$ cat config.mk
export PLATFORM = ihp-sg13g2
export DESIGN_NAME = core_mem_arbiter
export DESIGN_NICKNAME = d
export VERILOG_FILES = /design/src/rtl/core_mem_pkg.sv /design/src/rtl/core_mem_pick.sv /design/src/rtl/core_mem_arbiter.sv
export SDC_FILE = /design/constraint.sdc
export NUM_CORES = 1
export LEC_CHECK = 0
export ABC_AREA = 1
export BUFFER_PORTS_ARGS = -buffer_cell sg13g2_buf_2
export CAP_MARGIN = 40
export CORE_MARGIN = 17
export CORE_UTILIZATION = 45
export DETAILED_ROUTE_END_ITERATION = 12
export PLACE_DENSITY = 0.76
export SLEW_MARGIN = 10
export SYNTH_ARGS = -nofsm -noshare
export SYNTH_HDL_FRONTEND = slang
export SYNTH_SLANG_ARGS = --single-unit
$ cat constraint.sdc
create_clock -name CLK -period 1.16 [get_ports CLK]
set_input_delay 0.232 -clock CLK [delete_from_list [all_inputs] [get_ports CLK]]
set_output_delay 0.232 -clock CLK [all_outputs]
set_load 0.005 [all_outputs]
$ cat src/rtl/core_mem_pkg.sv
// Shared types and constants for the core memory arbiter.
package core_mem_pkg;

   localparam int unsigned STATE_W     = 4;
   localparam int unsigned MEM_LAT_MAX = 4;
   localparam int unsigned CNT_W       = $clog2(MEM_LAT_MAX);

   localparam logic SRC_I = 1'b0;
   localparam logic SRC_D = 1'b1;

   typedef enum logic [STATE_W-1:0] {
      ST_IDLE   = 4'b0001,
      ST_ACCESS = 4'b0010,
      ST_WAIT   = 4'b0100,
      ST_RESP   = 4'b1000
   } state_e;

endpackage

$ cat src/rtl/core_mem_pick.sv
// Winner selection between fetch and data requests.
// CORE_MEM_ARB_RR_EN selects round-robin on conflict; otherwise data has fixed priority.
module core_mem_pick
   import core_mem_pkg::*;
(
   input  logic CLK,
   input  logic RST,
   input  logic i_req,
   input  logic d_req,
   input  logic take,
   output logic src_c
);

`ifdef CORE_MEM_ARB_RR_EN
   logic last_q;

   // Remembers the most recent winner; starts at I so the first conflict goes to D.
   always_ff @(posedge CLK) begin
      if (RST) begin
         last_q <= SRC_I;
      end else if (take) begin
         last_q <= src_c;
      end
   end

   always_comb begin
      src_c = SRC_I;
      if (i_req && d_req) begin
         src_c = (last_q == SRC_I) ? SRC_D : SRC_I;
      end else if (d_req) begin
         src_c = SRC_D;
      end
   end
`else
   logic unused_c;
   assign unused_c = ^{CLK, RST, i_req, take};

   always_comb begin
      src_c = d_req ? SRC_D : SRC_I;
   end
`endif

endmodule

$ cat src/rtl/core_mem_arbiter.sv
// Shares one single-port synchronous memory between fetch and load/store ports,
// one transaction outstanding. Round-robin conflict resolution under CORE_MEM_ARB_RR_EN.
module core_mem_arbiter
   import core_mem_pkg::*;
#(
   parameter int unsigned ADDR_W  = 32,
   parameter int unsigned DATA_W  = 32,
   parameter int unsigned MEM_LAT = 1
)
(
   input  logic              CLK,
   input  logic              RST,
   input  logic              I_REQ,
   input  logic [ADDR_W-1:0] I_ADDR,
   output logic              I_GNT,
   output logic              I_VALID,
   output logic [DATA_W-1:0] I_RDATA,
   input  logic              D_REQ,
   input  logic              D_WE,
   input  logic [ADDR_W-1:0] D_ADDR,
   input  logic [DATA_W-1:0] D_WDATA,
   output logic              D_GNT,
   output logic              D_VALID,
   output logic [DATA_W-1:0] D_RDATA,
   output logic [ADDR_W-1:0] M_ADDR,
   output logic [DATA_W-1:0] M_WDATA,
   output logic              M_RE,
   output logic              M_WE,
   input  logic [DATA_W-1:0] M_RDATA
);

   if ((MEM_LAT < 1) || (MEM_LAT > MEM_LAT_MAX)) begin : g_lat_chk
      $error("core_mem_arbiter: MEM_LAT must be within 1..4");
   end

   state_e            state_q, state_nxt;
   logic [CNT_W-1:0]  cnt_q, cnt_nxt;
   logic              src_q, src_nxt;
   logic              we_q, we_nxt;
   logic [ADDR_W-1:0] addr_q, addr_nxt;
   logic [DATA_W-1:0] wdata_q, wdata_nxt;
   logic              i_gnt_q, i_gnt_nxt, d_gnt_q, d_gnt_nxt;
   logic              i_valid_q, i_valid_nxt, d_valid_q, d_valid_nxt;
   logic              m_re_q, m_re_nxt, m_we_q, m_we_nxt;
   logic [DATA_W-1:0] i_rdata_q, i_rdata_nxt, d_rdata_q, d_rdata_nxt;
   logic              take_c;
   logic              pick_src_c;

   core_mem_pick u_pick (
      .CLK   (CLK),
      .RST   (RST),
      .i_req (I_REQ),
      .d_req (D_REQ),
      .take  (take_c),
      .src_c (pick_src_c)
   );

   // Next-state and next-output logic; strobes are precomputed so they register into their cycle.
   always_comb begin
      state_nxt   = state_q;
      cnt_nxt     = cnt_q;
      src_nxt     = src_q;
      we_nxt      = we_q;
      addr_nxt    = addr_q;
      wdata_nxt   = wdata_q;
      i_gnt_nxt   = 1'b0;
      d_gnt_nxt   = 1'b0;
      i_valid_nxt = 1'b0;
      d_valid_nxt = 1'b0;
      m_re_nxt    = 1'b0;
      m_we_nxt    = 1'b0;
      i_rdata_nxt = i_rdata_q;
      d_rdata_nxt = d_rdata_q;
      take_c      = 1'b0;

      case (state_q)
         ST_IDLE, ST_RESP: begin
            if (I_REQ || D_REQ) begin
               take_c    = 1'b1;
               src_nxt   = pick_src_c;
               state_nxt = ST_ACCESS;
               if (pick_src_c == SRC_D) begin
                  we_nxt    = D_WE;
                  addr_nxt  = D_ADDR;
                  wdata_nxt = D_WDATA;
                  d_gnt_nxt = 1'b1;
                  m_we_nxt  = D_WE;
                  m_re_nxt  = !D_WE;
               end else begin
                  we_nxt    = 1'b0;
                  addr_nxt  = I_ADDR;
                  wdata_nxt = '0;
                  i_gnt_nxt = 1'b1;
                  m_re_nxt  = 1'b1;
               end
            end else begin
               state_nxt = ST_IDLE;
            end
         end
         ST_ACCESS: begin
            cnt_nxt   = CNT_W'(MEM_LAT - 1);
            state_nxt = ST_WAIT;
         end
         ST_WAIT: begin
            if (cnt_q == '0) begin
               state_nxt = ST_RESP;
               if (src_q == SRC_D) begin
                  d_valid_nxt = 1'b1;
                  d_rdata_nxt = we_q ? '0 : M_RDATA;
               end else begin
                  i_valid_nxt = 1'b1;
                  i_rdata_nxt = M_RDATA;
               end
            end else begin
               cnt_nxt = cnt_q - CNT_W'(1);
            end
         end
         default: begin
            state_nxt = ST_IDLE;
         end
      endcase
   end

   always_ff @(posedge CLK) begin
      if (RST) begin
         state_q   <= ST_IDLE;
         cnt_q     <= '0;
         src_q     <= SRC_I;
         we_q      <= 1'b0;
         addr_q    <= '0;
         wdata_q   <= '0;
         i_gnt_q   <= 1'b0;
         d_gnt_q   <= 1'b0;
         i_valid_q <= 1'b0;
         d_valid_q <= 1'b0;
         m_re_q    <= 1'b0;
         m_we_q    <= 1'b0;
         i_rdata_q <= '0;
         d_rdata_q <= '0;
      end else begin
         state_q   <= state_nxt;
         cnt_q     <= cnt_nxt;
         src_q     <= src_nxt;
         we_q      <= we_nxt;
         addr_q    <= addr_nxt;
         wdata_q   <= wdata_nxt;
         i_gnt_q   <= i_gnt_nxt;
         d_gnt_q   <= d_gnt_nxt;
         i_valid_q <= i_valid_nxt;
         d_valid_q <= d_valid_nxt;
         m_re_q    <= m_re_nxt;
         m_we_q    <= m_we_nxt;
         i_rdata_q <= i_rdata_nxt;
         d_rdata_q <= d_rdata_nxt;
      end
   end

   assign I_GNT   = i_gnt_q;
   assign D_GNT   = d_gnt_q;
   assign I_VALID = i_valid_q;
   assign D_VALID = d_valid_q;
   assign I_RDATA = i_rdata_q;
   assign D_RDATA = d_rdata_q;
   assign M_ADDR  = addr_q;
   assign M_WDATA = wdata_q;
   assign M_RE    = m_re_q;
   assign M_WE    = m_we_q;

endmodule

$ cat ihp-sg13g2_excerpts/config.mk
# Excerpt of ihp-sg13g2/config.mk
# The design's config.mk overrides what is set with ?=.
export DONT_USE_CELLS += \
sg13g2_lgcp_1 \
sg13g2_sighold \
sg13g2_slgcp_1 \
sg13g2_dfrbp_2
export CORE_MARGIN ?= 17.5
export PLACE_DENSITY ?= 0.65
export MIN_ROUTING_LAYER    ?= Metal2
export MAX_ROUTING_LAYER    ?= Metal5
$ cat ihp-sg13g2_excerpts/tech.lef
# Excerpt of ihp-sg13g2/lef/sg13g2_tech.lef
LAYER Metal1
  TYPE ROUTING ;
  DIRECTION HORIZONTAL ;
  PITCH 0.42 ;
  WIDTH 0.16 ;
END Metal1
LAYER Metal2
  TYPE ROUTING ;
  DIRECTION VERTICAL ;
  PITCH 0.48 ;
  WIDTH 0.20 ;
END Metal2
LAYER Metal3
  TYPE ROUTING ;
  DIRECTION HORIZONTAL ;
  PITCH 0.42 ;
  WIDTH 0.20 ;
END Metal3
LAYER Metal4
  TYPE ROUTING ;
  DIRECTION VERTICAL ;
  PITCH 0.48 ;
  WIDTH 0.20 ;
END Metal4
LAYER Metal5
  TYPE ROUTING ;
  DIRECTION HORIZONTAL ;
  PITCH 0.42 ;
  WIDTH 0.20 ;
END Metal5
# Excerpt of ihp-sg13g2/lef/sg13g2_stdcell.lef
SITE CoreSite
  CLASS CORE ;
  SIZE 0.48 BY 3.78 ;
END CoreSite
$ cat ihp-sg13g2_excerpts/setRC.tcl
# Excerpt of ihp-sg13g2/setRC.tcl
# kohm/um and pF/um, for estimates until the routed wires are extracted.
set_layer_rc -layer Metal2 -resistance 2.53519E-03 -capacitance 1.69121E-04
set_layer_rc -layer Metal3 -resistance 1.54329E-03 -capacitance 1.82832E-04
set_layer_rc -layer Metal4 -resistance 6.31424E-04 -capacitance 1.66454E-04
set_layer_rc -layer Metal5 -resistance 6.84051E-04 -capacitance 8.57431E-05
set_wire_rc -signal -resistance 2.07259E-03 -capacitance 1.73072E-04
set_wire_rc -clock -resistance 2.48603E-03 -capacitance 1.44812E-04
$ cat ihp-sg13g2_excerpts/cells.lib
/* Excerpt of the cell library that the flow read, with its values unchanged. Cells: for some kinds
   of gate, the type with the most total area after synthesis of the first run. It also covers part
   of the worst setup path after synthesis of the first run. Delay tables are given for some arcs of
   that path. Further tables are examples, with their first few index points only. Other cells,
   attributes and tables are omitted. */
/* ihp-sg13g2/lib/sg13g2_stdcell_typ_1p20V_25C.lib */
library (sg13g2_stdcell_typ_1p20V_25C) {
  delay_model : table_lookup;
  capacitive_load_unit (1,pf);
  leakage_power_unit : "1pW";
  time_unit : "1ns";
  voltage_unit : "1V";
  nom_temperature : 25;
  nom_voltage : 1.2;
  operating_conditions (sg13g2_stdcell_typ_1p20V_25C) {
    process : 1;
    temperature : 25;
    voltage : 1.2;
  }
  power_lut_template (POWER_7x7ds1) {
    variable_1 : input_transition_time;
    variable_2 : total_output_net_capacitance;
  }
  lu_table_template (TIMING_DELAY_7x7ds1) {
    variable_1 : input_net_transition;
    variable_2 : total_output_net_capacitance;
  }
  power_lut_template (passive_POWER_7x1ds1) {
    variable_1 : input_transition_time;
  }
  cell (sg13g2_a21oi_1) {
    area : 9.072;
    pin (Y) {
      direction : "output";
      function : "!((A1*A2)+B1)";
      timing () {
        related_pin : "A1";
        timing_sense : negative_unate;
        timing_type : combinational;
        cell_rise (TIMING_DELAY_7x7ds1) {
          index_1 ("0.0186, 0.0966, 0.174, 0.3294, 0.6408, 1.263, 2.5074");
          index_2 ("0.001, 0.0234, 0.039, 0.0648, 0.108, 0.18, 0.3");
          values ( \
            "0.0469102, 0.178703, 0.268736, 0.417645, 0.666346, 1.08112, 1.77306", \
            "0.0726478, 0.211162, 0.301619, 0.450773, 0.700058, 1.11469, 1.80719", \
            "0.0867366, 0.238452, 0.33006, 0.479457, 0.728737, 1.14493, 1.8359", \
            "0.104241, 0.286579, 0.384197, 0.536899, 0.787412, 1.20277, 1.8944", \
            "0.123357, 0.362764, 0.476565, 0.644055, 0.90416, 1.32262, 2.015", \
            "0.142695, 0.469674, 0.613915, 0.814119, 1.10644, 1.5496, 2.25152", \
            "0.167298, 0.610371, 0.806202, 1.06678, 1.42268, 1.93598, 2.69387" \
          );
        }
      }
    }
    pin (A1) {
      direction : "input";
      capacitance : 0.00301392;
      rise_capacitance : 0.00298592;
      fall_capacitance : 0.00304192;
    }
    pin (A2) {
      direction : "input";
      capacitance : 0.00304949;
      rise_capacitance : 0.00309582;
      fall_capacitance : 0.00300316;
    }
    pin (B1) {
      direction : "input";
      capacitance : 0.00287829;
      rise_capacitance : 0.0029488;
      fall_capacitance : 0.00280779;
    }
  }
  cell (sg13g2_buf_2) {
    area : 9.072;
    pin (X) {
      direction : "output";
      function : "A";
      timing () {
        related_pin : "A";
        timing_sense : positive_unate;
        timing_type : combinational;
        cell_rise (TIMING_DELAY_7x7ds1) {
          index_1 ("0.0186, 0.0966, 0.174, 0.3294, 0.6408, 1.263, 2.5074");
          index_2 ("0.001, 0.0468, 0.078, 0.1296, 0.216, 0.36, 0.6");
          values ( \
            "0.0560683, 0.126202, 0.169967, 0.241918, 0.362315, 0.562233, 0.895548", \
            "0.0935084, 0.164723, 0.20844, 0.280341, 0.400506, 0.601202, 0.934418", \
            "0.117733, 0.190429, 0.234213, 0.306203, 0.42641, 0.626761, 0.960431", \
            "0.152792, 0.229717, 0.272788, 0.344359, 0.46425, 0.664215, 0.997503", \
            "0.200937, 0.287749, 0.330368, 0.401223, 0.520785, 0.719891, 1.05289", \
            "0.26609, 0.368462, 0.411913, 0.48229, 0.601108, 0.800279, 1.13212", \
            "0.354724, 0.48041, 0.528316, 0.600564, 0.719995, 0.917843, 1.24889" \
          );
        }
      }
    }
    pin (A) {
      direction : "input";
      capacitance : 0.00261926;
      rise_capacitance : 0.002663;
      fall_capacitance : 0.00257552;
    }
  }
  cell (sg13g2_dfrbpq_1) {
    area : 48.9888;
    cell_leakage_power : 510.516;
    pin (Q) {
      direction : "output";
      function : "IQ";
    }
    pin (CLK) {
      direction : "input";
      capacitance : 0.00276968;
      rise_capacitance : 0.00296935;
      fall_capacitance : 0.00253673;
      internal_power () {
        rise_power (passive_POWER_7x1ds1) {
          index_1 ("0.0186, 0.0966, 0.174");
          values ( \
            "0.0110468, 0.0106605, 0.0106869" \
          );
        }
      }
    }
    pin (D) {
      direction : "input";
      capacitance : 0.00141962;
      rise_capacitance : 0.00140953;
      fall_capacitance : 0.00142972;
    }
    pin (RESET_B) {
      direction : "input";
      capacitance : 0.00508666;
      rise_capacitance : 0.00509659;
      fall_capacitance : 0.00507838;
    }
    ff (IQ,IQN) {
      clear : "RESET_B'";
      clocked_on : "CLK";
      next_state : "D";
    }
  }
  cell (sg13g2_nand2_1) {
    area : 7.2576;
    cell_leakage_power : 81.2456;
    pin (Y) {
      direction : "output";
      function : "!(A*B)";
      internal_power () {
        related_pin : "B";
        rise_power (POWER_7x7ds1) {
          index_1 ("0.0186, 0.0966, 0.174");
          index_2 ("0.001, 0.0234, 0.039");
          values ( \
            "0.00191815, 0.00206323, 0.00203896", \
            "0.00176814, 0.00192937, 0.00193448", \
            "0.00188254, 0.00186873, 0.00190522" \
          );
        }
      }
    }
    pin (A) {
      direction : "input";
      capacitance : 0.00288593;
      rise_capacitance : 0.00292764;
      fall_capacitance : 0.00284422;
    }
    pin (B) {
      direction : "input";
      capacitance : 0.00297812;
      rise_capacitance : 0.00309603;
      fall_capacitance : 0.0028602;
    }
  }
  cell (sg13g2_nand2b_1) {
    area : 9.072;
    pin (Y) {
      direction : "output";
      function : "!(!A_N*B)";
      timing () {
        related_pin : "B";
        timing_sense : negative_unate;
        timing_type : combinational;
        cell_fall (TIMING_DELAY_7x7ds1) {
          index_1 ("0.0186, 0.0966, 0.174, 0.3294, 0.6408, 1.263, 2.5074");
          index_2 ("0.001, 0.0234, 0.039, 0.0648, 0.108, 0.18, 0.3");
          values ( \
            "0.0378554, 0.132506, 0.196462, 0.302053, 0.478916, 0.773413, 1.26427", \
            "0.0611691, 0.167966, 0.232847, 0.338875, 0.515902, 0.81089, 1.30158", \
            "0.0754259, 0.198831, 0.266945, 0.37446, 0.551809, 0.846785, 1.33795", \
            "0.0940075, 0.24977, 0.326231, 0.441276, 0.622631, 0.918241, 1.40941", \
            "0.118875, 0.329258, 0.423382, 0.556032, 0.754215, 1.0608, 1.55492", \
            "0.15409, 0.447406, 0.570418, 0.737968, 0.97323, 1.31611, 1.83709", \
            "0.205912, 0.609021, 0.783527, 1.00924, 1.31097, 1.72908, 2.32408" \
          );
        }
      }
    }
    pin (A_N) {
      direction : "input";
      capacitance : 0.00224218;
      rise_capacitance : 0.0022721;
      fall_capacitance : 0.00221226;
    }
    pin (B) {
      direction : "input";
      capacitance : 0.00302537;
      rise_capacitance : 0.00314371;
      fall_capacitance : 0.00290704;
    }
  }
  cell (sg13g2_nor2_1) {
    area : 7.2576;
    cell_leakage_power : 82.9235;
    pin (Y) {
      direction : "output";
      function : "!(A+B)";
    }
    pin (A) {
      direction : "input";
      capacitance : 0.00304068;
      rise_capacitance : 0.00301218;
      fall_capacitance : 0.00306918;
    }
    pin (B) {
      direction : "input";
      capacitance : 0.00291906;
      rise_capacitance : 0.00299277;
      fall_capacitance : 0.00284534;
    }
  }
}
=== Word level (Yosys, flattened, before mapping) ===
Cells that the tools add are included.

* Add/subtract/negate cells: 1
* Bitwise gates (word level): 5
* Multiplexer cells: 15
* Reductions and logical operators: 11
* Equal/unequal tests: 6

{| class="wikitable"
|+ Operators by type and width
! operator !! count
|-
| 32-bit 2-to-1 mux || 3
|-
| 4-bit case mux with 3 select lines || 1
|-
| 1-bit 2-to-1 mux || 7
|-
| 3-bit AND reduction || 2
|-
| 3-bit OR reduction || 2
|-
| 1-bit NOT || 5
|-
| 4-bit by 1-bit == test with 1-bit output, second input constant || 1
|-
| 4-bit by 2-bit == test with 1-bit output, second input constant || 1
|-
| 4-bit by 3-bit == test with 1-bit output, second input constant || 1
|-
| 4-bit == test, second input constant || 1
|-
| 2-bit 2-to-1 mux || 2
|-
| 4-bit 2-to-1 mux || 1
|-
| 2-bit inequality test, second input constant || 2
|-
| 2-bit case mux with 2 select lines || 1
|-
| 2-bit AND reduction || 2
|-
| 2-bit zero test || 1
|-
| 2-bit nonzero test || 1
|-
| 2-bit OR reduction || 1
|-
| 2-bit by 1-bit subtractor with 2-bit output, second input constant || 1
|-
| 1-bit zero test || 1
|-
| 1-bit logical OR || 1
|}

* Logic and storage cells: 52
* Input port bits: 133
* Register bits after elaboration: 142
* Output and inout port bits: 134

=== Depth between registers and ports, before layout ===
Gate-level depths: netlist of the first run.

* Depth in word-level cells: 4
* Depth in mapped cells: 8

=== Modules after synthesis ===
A second synthesis of the first run with hierarchy kept.

* Cells, all modules: 873
* Area, all modules: 13983.6 sq um

{| class="wikitable"
|+ Modules (own cells, without submodules)
! module !! cells an instance !! area an instance (sq um) !! times used !! seq. area each (sq um)
|-
| core_mem_arbiter || 872 || 13976.3 || 1 || 6956.4
|-
| core_mem_pick || 1 || 7.3 || 1 || 0.0
|}

=== Least setup slack after synthesis of the first run ===
Ideal clock, no wire load.

* Path type: register to register
* Start: register state_q[3]
* End: register addr_q[18] (netlist: M_ADDR[18])
* Clock period less this slack: 0.918 ns
* Stages on the path, launching flop included: 8
* Arrival: 0.792 ns
* Setup slack: 0.242 ns
* Library setup time: 0.126 ns
* Cell sequence: dfrbpq_1 -> xor2_1 -> buf_2 -> nor2b_1 -> buf_2 -> buf_8 -> nand2b_1 -> a21oi_1

* Word-level cells in the longest chain between the ends: 3

{| class="wikitable"
|+ Ends and longest elaborated chain
! element !! line !! source
|-
| from (decl) || core_mem_arbiter.sv:36 || <nowiki>state_e state_q, state_nxt;</nowiki>
|-
| from (signal assigned) || core_mem_arbiter.sv:141 || <nowiki>state_q <= state_nxt;</nowiki>
|-
| 4-bit by 1-bit == test with 1-bit output or 4-bit == test (tied branches) || core_mem_arbiter.sv:76 || <nowiki>case (state_q)</nowiki>
|-
| 2-bit OR reduction * || core_mem_arbiter.sv:76 ||
|-
| 2-bit AND reduction (no line) * || -- ||
|-
| to (signal assigned) || core_mem_arbiter.sv:145 || <nowiki>addr_q <= addr_nxt;</nowiki>
|-
| to (decl) || core_mem_arbiter.sv:40 || <nowiki>logic [ADDR_W-1:0] addr_q, addr_nxt;</nowiki>
|}

Every way passes the cells marked *; elsewhere a longest branch is shown, timed or not.
A chain may end at the register's enable or synchronous reset.

=== Final worst setup path of the first run ===
* Start: register state_q[1]
* End: register d_rdata_q[17] (netlist: D_RDATA[17])

* Word-level cells in the longest chain between the ends: 2

{| class="wikitable"
|+ Ends and longest elaborated chain
! element !! line !! source
|-
| 4-bit by 3-bit == test with 1-bit output || core_mem_arbiter.sv:76 ||
|-
| 3-bit AND reduction (no line) || -- ||
|-
| to (signal assigned) || core_mem_arbiter.sv:154 || <nowiki>d_rdata_q <= d_rdata_nxt;</nowiki>
|-
| to (decl) || core_mem_arbiter.sv:45 || <nowiki>logic [DATA_W-1:0] i_rdata_q, i_rdata_nxt, d_rdata_q, d_rdata_nxt;</nowiki>
|}

No other way between the ends.

=== Use of the excerpt's cells after synthesis of the first run ===
{| class="wikitable"
|+ Cells by type
! library cell !! count !! area of all instances (sq um)
|-
| dfrbpq_1 || 142 || 6956.4
|-
| nand2_1 || 208 || 1509.6
|-
| nor2_1 || 126 || 914.5
|-
| a21oi_1 || 98 || 889.1
|-
| nand2b_1 || 34 || 308.4
|-
| buf_2 || 17 || 154.2
|-
| other types (15) || 255 || 2476.7
|-
| total || 880 || 13208.8
|}

=== Worst setup path after synthesis of the first run, arc by arc ===
Ideal clock, no wire load.

* Path type: register to register
* Launch clock arrival: 0.0000 ns

{| class="wikitable"
|+ Arc by arc
! library cell !! arc !! edges !! input transition (ns) !! fanout !! load capacitance (pF) !! arc delay (ns) !! arrival at the output (ns)
|-
| dfrbpq_1 || CLK->Q || rise->rise || 0.0000 || 3 || 0.0118 || 0.1786 || 0.1786
|-
| xor2_1 || A->X || rise->rise || 0.0584 || 1 || 0.0027 || 0.1006 || 0.2791
|-
| buf_2 || A->X || rise->rise || 0.0531 || 6 || 0.0182 || 0.0992 || 0.3783
|-
| nor2b_1 || B_N->Y || rise->rise || 0.0496 || 1 || 0.0027 || 0.0950 || 0.4733
|-
| buf_2 || A->X || rise->rise || 0.0456 || 5 || 0.0324 || 0.1174 || 0.5906
|-
| buf_8 || A->X || rise->rise || 0.0766 || 10 || 0.0314 || 0.0960 || 0.6867
|-
| nand2b_1 || B->Y || rise->fall || 0.0316 || 1 || 0.0030 || 0.0506 || 0.7372
|-
| a21oi_1 || A1->Y || fall->rise || 0.0344 || 1 || 0.0014 || 0.0546 || 0.7918
|}

* Arrival: 0.7918 ns
* Data required time: 1.0338 ns
* Setup slack: 0.2421 ns

==> flow_summary.toml, run 1 <==
[critical_path]
critical_path_class = "reg -> reg"
critPathMaxStageDelay_ns = 0.18
r2r_start = "state_q[1]"
critPathTopFamily = "simple AND/OR/NAND/NOR gates"
crit_cells = 10
critPathMaxFanout = 8
worst-endpoint-arrival_ns = 1.33
cell_breakdown_of_the_critical_path = "inv_1, nand2_2, nor2_2, buf_1, nand2_2, nor2_2, buf_8, buf_1, nor2_1, nor2_1"
timing.critical_path.to = "D_RDATA[17]"
r2r.worst_path.cells = 10
critical_path_buf_inv_count = 4
crit_slowest_cell = "dfrbpq_1"
reg_to_reg_setup_timing_slack_ns = 0.07
setup.worst_path.start_class = "flip-flop"
worstSetupEndpointType = "flip-flop"
crit_path_start = "state_q[1]"
regToRegEndpoint = "D_RDATA[17]"
critPathRequiredTime_ns = 1.41

[placement]
portBuffers = 266
placed_cells = 1335
detailed_place_hpwl_um = 26200
place_congestion = 0.564

[power]
power_density_nw_per_um2 = 760
total_leakage_power_uw = 0.716
vdd_drop_max_mv = 17.7

[clock_tree]
clock_latency_ns = 0.37
cts_buffer_depth = 3
cts_sink_cnt = 142
worst_setup_hold_path_clk_slew_ns = 0.03
cts_root_buffer = "buf_8"
cts_made_buffers = 49
cts_tree = "done"
ctsHoldBuffers = 0
ctsHtreeMaxLevel = 5

[floorplan]
floorplan.die_area_um2 = 42200
die_w_um = 205
core_area_um2 = 28400
starting_density_of_the_core = 0.465
rows = 44
floorplan.tapcells = 0
top_level_ports = 267
die_height_um = 205

[logic_synthesis]
ys_dominant_reg_cell = "dfrbpq_1"
synth_top_cells_by_count = "nand2_1 (208), dfrbpq_1 (142), nor2_1 (126)"
post-synth-top-count-cell = "nand2_1"
synth.lib_cells_used.distinct = 21
syn-instance-count = 880
synth_top_area_frac = 0.527
yosys_warning_count = 1
seq_area_frac_synth = 0.527
synth.cell_area_um2 = 13200
cell_taking_the_most_area_after_synthesis = "dfrbpq_1"
count_of_state_elements_after_synthesis = 142
avgSynthCellArea_um2 = 15.0
post_synth_main_area_contributors = "dfrbpq_1 (53%), nand2_1 (11%), nor2_1 (6.9%), a21oi_1 (6.7%), nand4_1 (4.9%)"

[route]
top_layer_used = "Metal4"
route.layer.metal2.wl_um = 18800
avgRoutedWirePerCell_um = 23.0
detailroute.wirelength.metal4_um = 677
detail_route.drc_violations = 0
metal3_wirelength_um = 12800
drt_iter0_drc = 296
vias_per_cell = 5.07
detail-route-antenna-nets = 0
route.final.wire_length_um = 32300
dr_total_vias = 7118
drtPass1Iterations = 4

[outcome]
run_status = "finished with violations"
violations = "max-fanout violations"

[timing]
final-max-slew-violation-count = 0
fin_crit_ns = 1.09
max_freq_mhz = 918
finalSetupViolCount = 0
hold_slack_ns = 0.0633
worst_pin_slew_ns = 0.222
worst_clock_skew_ns = 0.00533
report.final.hold_viol_count = 0
period_utilization = 0.939
max_fanout_violation_count = 1
timing.slew.headroom = 0.912

[global_routing]
grt_antenna_before_repair = 0
grt.total_usage = 0.102
grt_pass1_vias = 7242
grt_first_pass_wirelength_um = 49200
grt_max_degree = 17
grt_overflow_total = 0

[flow_run]
maxCapViolations = 0

[final_layout]
layout.nets = 1525
drive_above_1_share = 0.271
finalNonFillerCells = 1404
area_delta_synth_final_pct = 42.3
area.sequential_um2 = 6960
n_antenna_cell = 0
filler_cell_count = 1490
multi_input_comb_area_um2 = 5240

[min_path]
holdCritStartpoint = "RST"
min-delay-path-class = "in -> reg"
## kinds of logic after synthesis
group | synth area share
compound gates | 0.0680
xor+xnor | 0.00110
buf+inv | 0.0769
flops | 0.527
simple gates | 0.327
other cells | 0.000549
## sequential cells by signal, summed over array words and instances (netlist names)
name and cells:
I_GNT 1, M_ADDR 32, state_q 4, D_RDATA 32
I_VALID 1, I_RDATA 32, D_GNT 1, cnt_q 2
src_q 1, D_VALID 1, we_q 1, M_RE 1
M_WDATA 32, M_WE 1
## worst register-to-register path, stage by stage (launching register included)
cell and delay [ns]:
dfrbpq_1 0.18, inv_1 0.05, nand2_2 0.05, nor2_2 0.09
buf_1 0.10, nand2_2 0.07, nor2_2 0.09, buf_8 0.10
buf_1 0.12, nor2_1 0.06, nor2_1 0.06
## area by class of cell
type	count	area share
repair buffers	395	0.199
flip-flops and latches	142	0.370
tie cells	142	0.0548
inverters	46	0.0133
multi-input cells	616	0.279
clock inverters	14	0.00405
clock buffers	49	0.0800
## layer usage
metal,global-route usage,up-vias
Metal5,0,-
Metal4,0.000842,0
Metal3,0.145,147
Metal2,0.275,3129
Metal1,-,3842
## power by group
group | switching (µW) | total, µW | internal, µW
logic | 724 | 1370 | 646
registers | 77.3 | 7010 | 6930
clock network | 1790 | 5910 | 4120
## through the flow
step           TNS, ns  cell area (µm²)  utilization  power [µW]  setup slack (ns)
2_1_floorplan        0            14200            -        7770             0.242
3_3_place_gp         0            17100        0.601        8390            0.0740
3_5_place_dp    -0.243            17100        0.601        8410           -0.0501
4_1_cts              0            18700        0.658       14300            0.0136
5_1_grt        -0.0238            18800        0.661       14800           -0.0199
6_report             0            18800        0.661       14300            0.0708
## cells in the final DEF (no fill, tap or decap)
cell type	n
nor2_1	126
nor2b_1	40
a21oi_1	97
inv_1	60
a21oi_2	1
nand3_1	4
nand2b_1	34
dfrbpq_1	142
buf_16	16
nand3b_1	31
buf_2	296
nor2_2	6
nand2_2	4
nor2b_2	1
nand4_1	60
xor2_1	1
nand2_1	207
o21ai_1	1
tiehi	142
buf_4	5
and3_1	1
nor3_1	2
buf_1	76
buf_8	51
## worst min path at each step
stage,to,slack [ns],cells past startpoint
after floorplan,we_q,0.28,2
after global placement,M_WDATA[31],0.29,2
after detailed placement,M_WDATA[31],0.29,2
after CTS,M_ADDR[27],0.05,2
after global routing,M_ADDR[27],0.04,2
final,M_ADDR[26],0.06,2
## timing repair
action                     4_1_cts  5_1_grt
setup buffers                    0        6
pin swaps                        1        4
resized for setup                4        7
setup endpoints to repair        8       53
No activity file was read; power rests on OpenSTA's default activity.
==> inputs of run 2 (changes only) <==
--- a/config.mk
+++ b/config.mk
@@ -9,10 +9,10 @@
 export BUFFER_PORTS_ARGS = -buffer_cell sg13g2_buf_2
 export CAP_MARGIN = 40
 export CORE_MARGIN = 17
-export CORE_UTILIZATION = 45
+export CORE_UTILIZATION = 30
 export DETAILED_ROUTE_END_ITERATION = 12
-export PLACE_DENSITY = 0.76
-export SLEW_MARGIN = 10
+export PLACE_DENSITY = 0.55
+export SLEW_MARGIN = 25
 export SYNTH_ARGS = -nofsm -noshare
 export SYNTH_HDL_FRONTEND = slang
 export SYNTH_SLANG_ARGS = --single-unit
==> run 2 against run 1 <==
The flow still finishes with violations (max-fanout violations); combinational power about the same; clock power grew 0.7%; hold slack better by 0.023 ns; setup slack better by 0.0094 ns; clock skew up 0.00090 ns; die area grew 41%; critical path depth decreased by 3; routed wire length increased by 6.7%.
==> flow_summary.toml, run 2 (synthesized netlist as in run 1, its figures left out) <==
[clock_tree]
cts_root_buffer = "buf_8"
cts_tree = "done"
clock_latency_ns = 0.37
cts_sink_cnt = 142
cts_made_buffers = 49
worst_setup_hold_path_clk_slew_ns = 0.03
ctsHtreeMaxLevel = 5
cts_buffer_depth = 3

[route]
vias_per_cell = 4.93
drt_iter0_drc = 275
drtPass1Iterations = 4
detail_route.drc_violations = 0
detail-route-antenna-nets = 0
route.final.wire_length_um = 34500
avgRoutedWirePerCell_um = 24.3
dr_total_vias = 6994

[final_layout]
filler_cell_count = 2771
area_delta_synth_final_pct = 42.4
layout.nets = 1540
layout_common_cells = "buf_2 (290), nand2_1 (208), dfrbpq_1 (142), tiehi (142), nor2_1 (126)"
layout.cells.most_common = "buf_2"
drive_above_1_share = 0.259
n_antenna_cell = 0

[critical_path]
r2r.worst_path.cells = 7
crit_path_start = "state_q[0]"
regToRegEndpoint = "M_ADDR[11]"
worst-endpoint-arrival_ns = 1.32
timing.critical_path.to = "M_ADDR[11]"
r2r_start = "state_q[0]"
critical_path_class = "reg -> reg"
reg_to_reg_setup_timing_slack_ns = 0.08
worstSetupEndpointType = "flip-flop"
setup.worst_path.start_class = "flip-flop"
critPathMaxFanout = 8
critPathRequiredTime_ns = 1.40

[floorplan]
core_area_um2 = 43500
die_height_um = 244
top_level_ports = 267
starting_density_of_the_core = 0.304
floorplan.die_area_um2 = 59500
rows = 55
floorplan.tapcells = 0
die_w_um = 244

[timing]
fin_crit_ns = 1.08
report.final.hold_viol_count = 0
max_fanout_violation_count = 1
timing.slew.headroom = 0.927
worst_pin_slew_ns = 0.184
final-max-slew-violation-count = 0
max_freq_mhz = 926
period_utilization = 0.931
hold_slack_ns = 0.0862
post-route-worst-setup-slack_ns = 0.0802
finalSetupViolCount = 0
worst_clock_skew_ns = 0.00623

[placement]
dpl_worst_slack_ns = -0.0148
detailed_place_hpwl_um = 28000
place_congestion = 0.541
portBuffers = 266

[power]
total_leakage_power_uw = 1.64
vdd_drop_max_mv = 18.1
power_density_nw_per_um2 = 761

[global_routing]
grt_max_degree = 17
grt_overflow_total = 0
grt.total_usage = 0.0756
grt_antenna_before_repair = 0
grt_pass1_vias = 7280
grt_first_pass_wirelength_um = 51400

[outcome]
run_status = "finished with violations"
violations = "max-fanout violations"

[flow_run]
maxCapViolations = 0

[min_path]
min-delay-path-class = "in -> reg"
-- run 2: cell types whose count changed in the layout (fill, tap and decap cells not counted), sizes merged --
cell,delta
buf,+15
-- run 2: report_power, final --
part / switching (µW) / internal (µW)
clock network: 1830 / 4120
registers: 75.8 / 6930
logic: 736 / 618
total: 2640 / 11700
-- run 2: area by class of cell --
cell class,count,area (µm²),area share
clock buffers,49,1500,0.0800
clock inverters,14,76.2,0.00405
multi-input cells,616,5230,0.278
flip-flops and latches,142,6960,0.370
tie cells,142,1030,0.0548
inverters,46,250,0.0133
repair buffers,410,3760,0.200
-- run 2: worst min path at each step --
| stage | from | end | slack (ns) | depth (start not counted) |
|---|---|---|---|---|
| after floorplan | we_q | we_q | 0.28 | 2 |
| after global placement | M_ADDR[23] | M_ADDR[23] | 0.29 | 2 |
| after detailed placement | M_WDATA[27] | M_WDATA[27] | 0.30 | 2 |
| after CTS | D_WE | M_RE | 0.07 | 3 |
| after global routing | D_WDATA[11] | M_WDATA[11] | 0.09 | 4 |
| final | D_WE | M_RE | 0.09 | 3 |
-- run 2: routing by layer --
layer | global-route usage | up-vias | part of all wire | wire [µm]
Metal1 | - | 3869 | - | -
Metal2 | 0.190 | 3058 | 0.55 | 19000
Metal3 | 0.120 | 67 | 0.44 | 15000
Metal4 | 0 | 0 | 0.011 | 389
Metal5 | 0 | - | 0 | 0
-- run 2: worst max-delay path: stages (launching register included) --
cell,delay (ns)
dfrbpq_1,0.20
xor2_1,0.20
buf_1,0.12
nand2_2,0.10
buf_8,0.11
buf_2,0.12
nand2_1,0.05
a21oi_1,0.06
-- run 2: repair_timing --
item,in CTS,in global routing
hold buffers,0,0
setup buffers,0,3
gates resized for setup,0,6
setup endpoints to repair,0,41
-- run 2: per-stage QoR --
step	TNS, ns	total power (µW)	area (µm²)	util	instances
2_1_floorplan	0	7770	14200	-	1021
3_5_place_dp	-0.0157	8410	17200	0.395	1353
6_report	0	14300	18800	0.432	1419
3_3_place_gp	-0.00480	8400	17200	0.395	1353
4_1_cts	0	14400	18800	0.431	1416
5_1_grt	-0.0451	14800	18800	0.432	1419
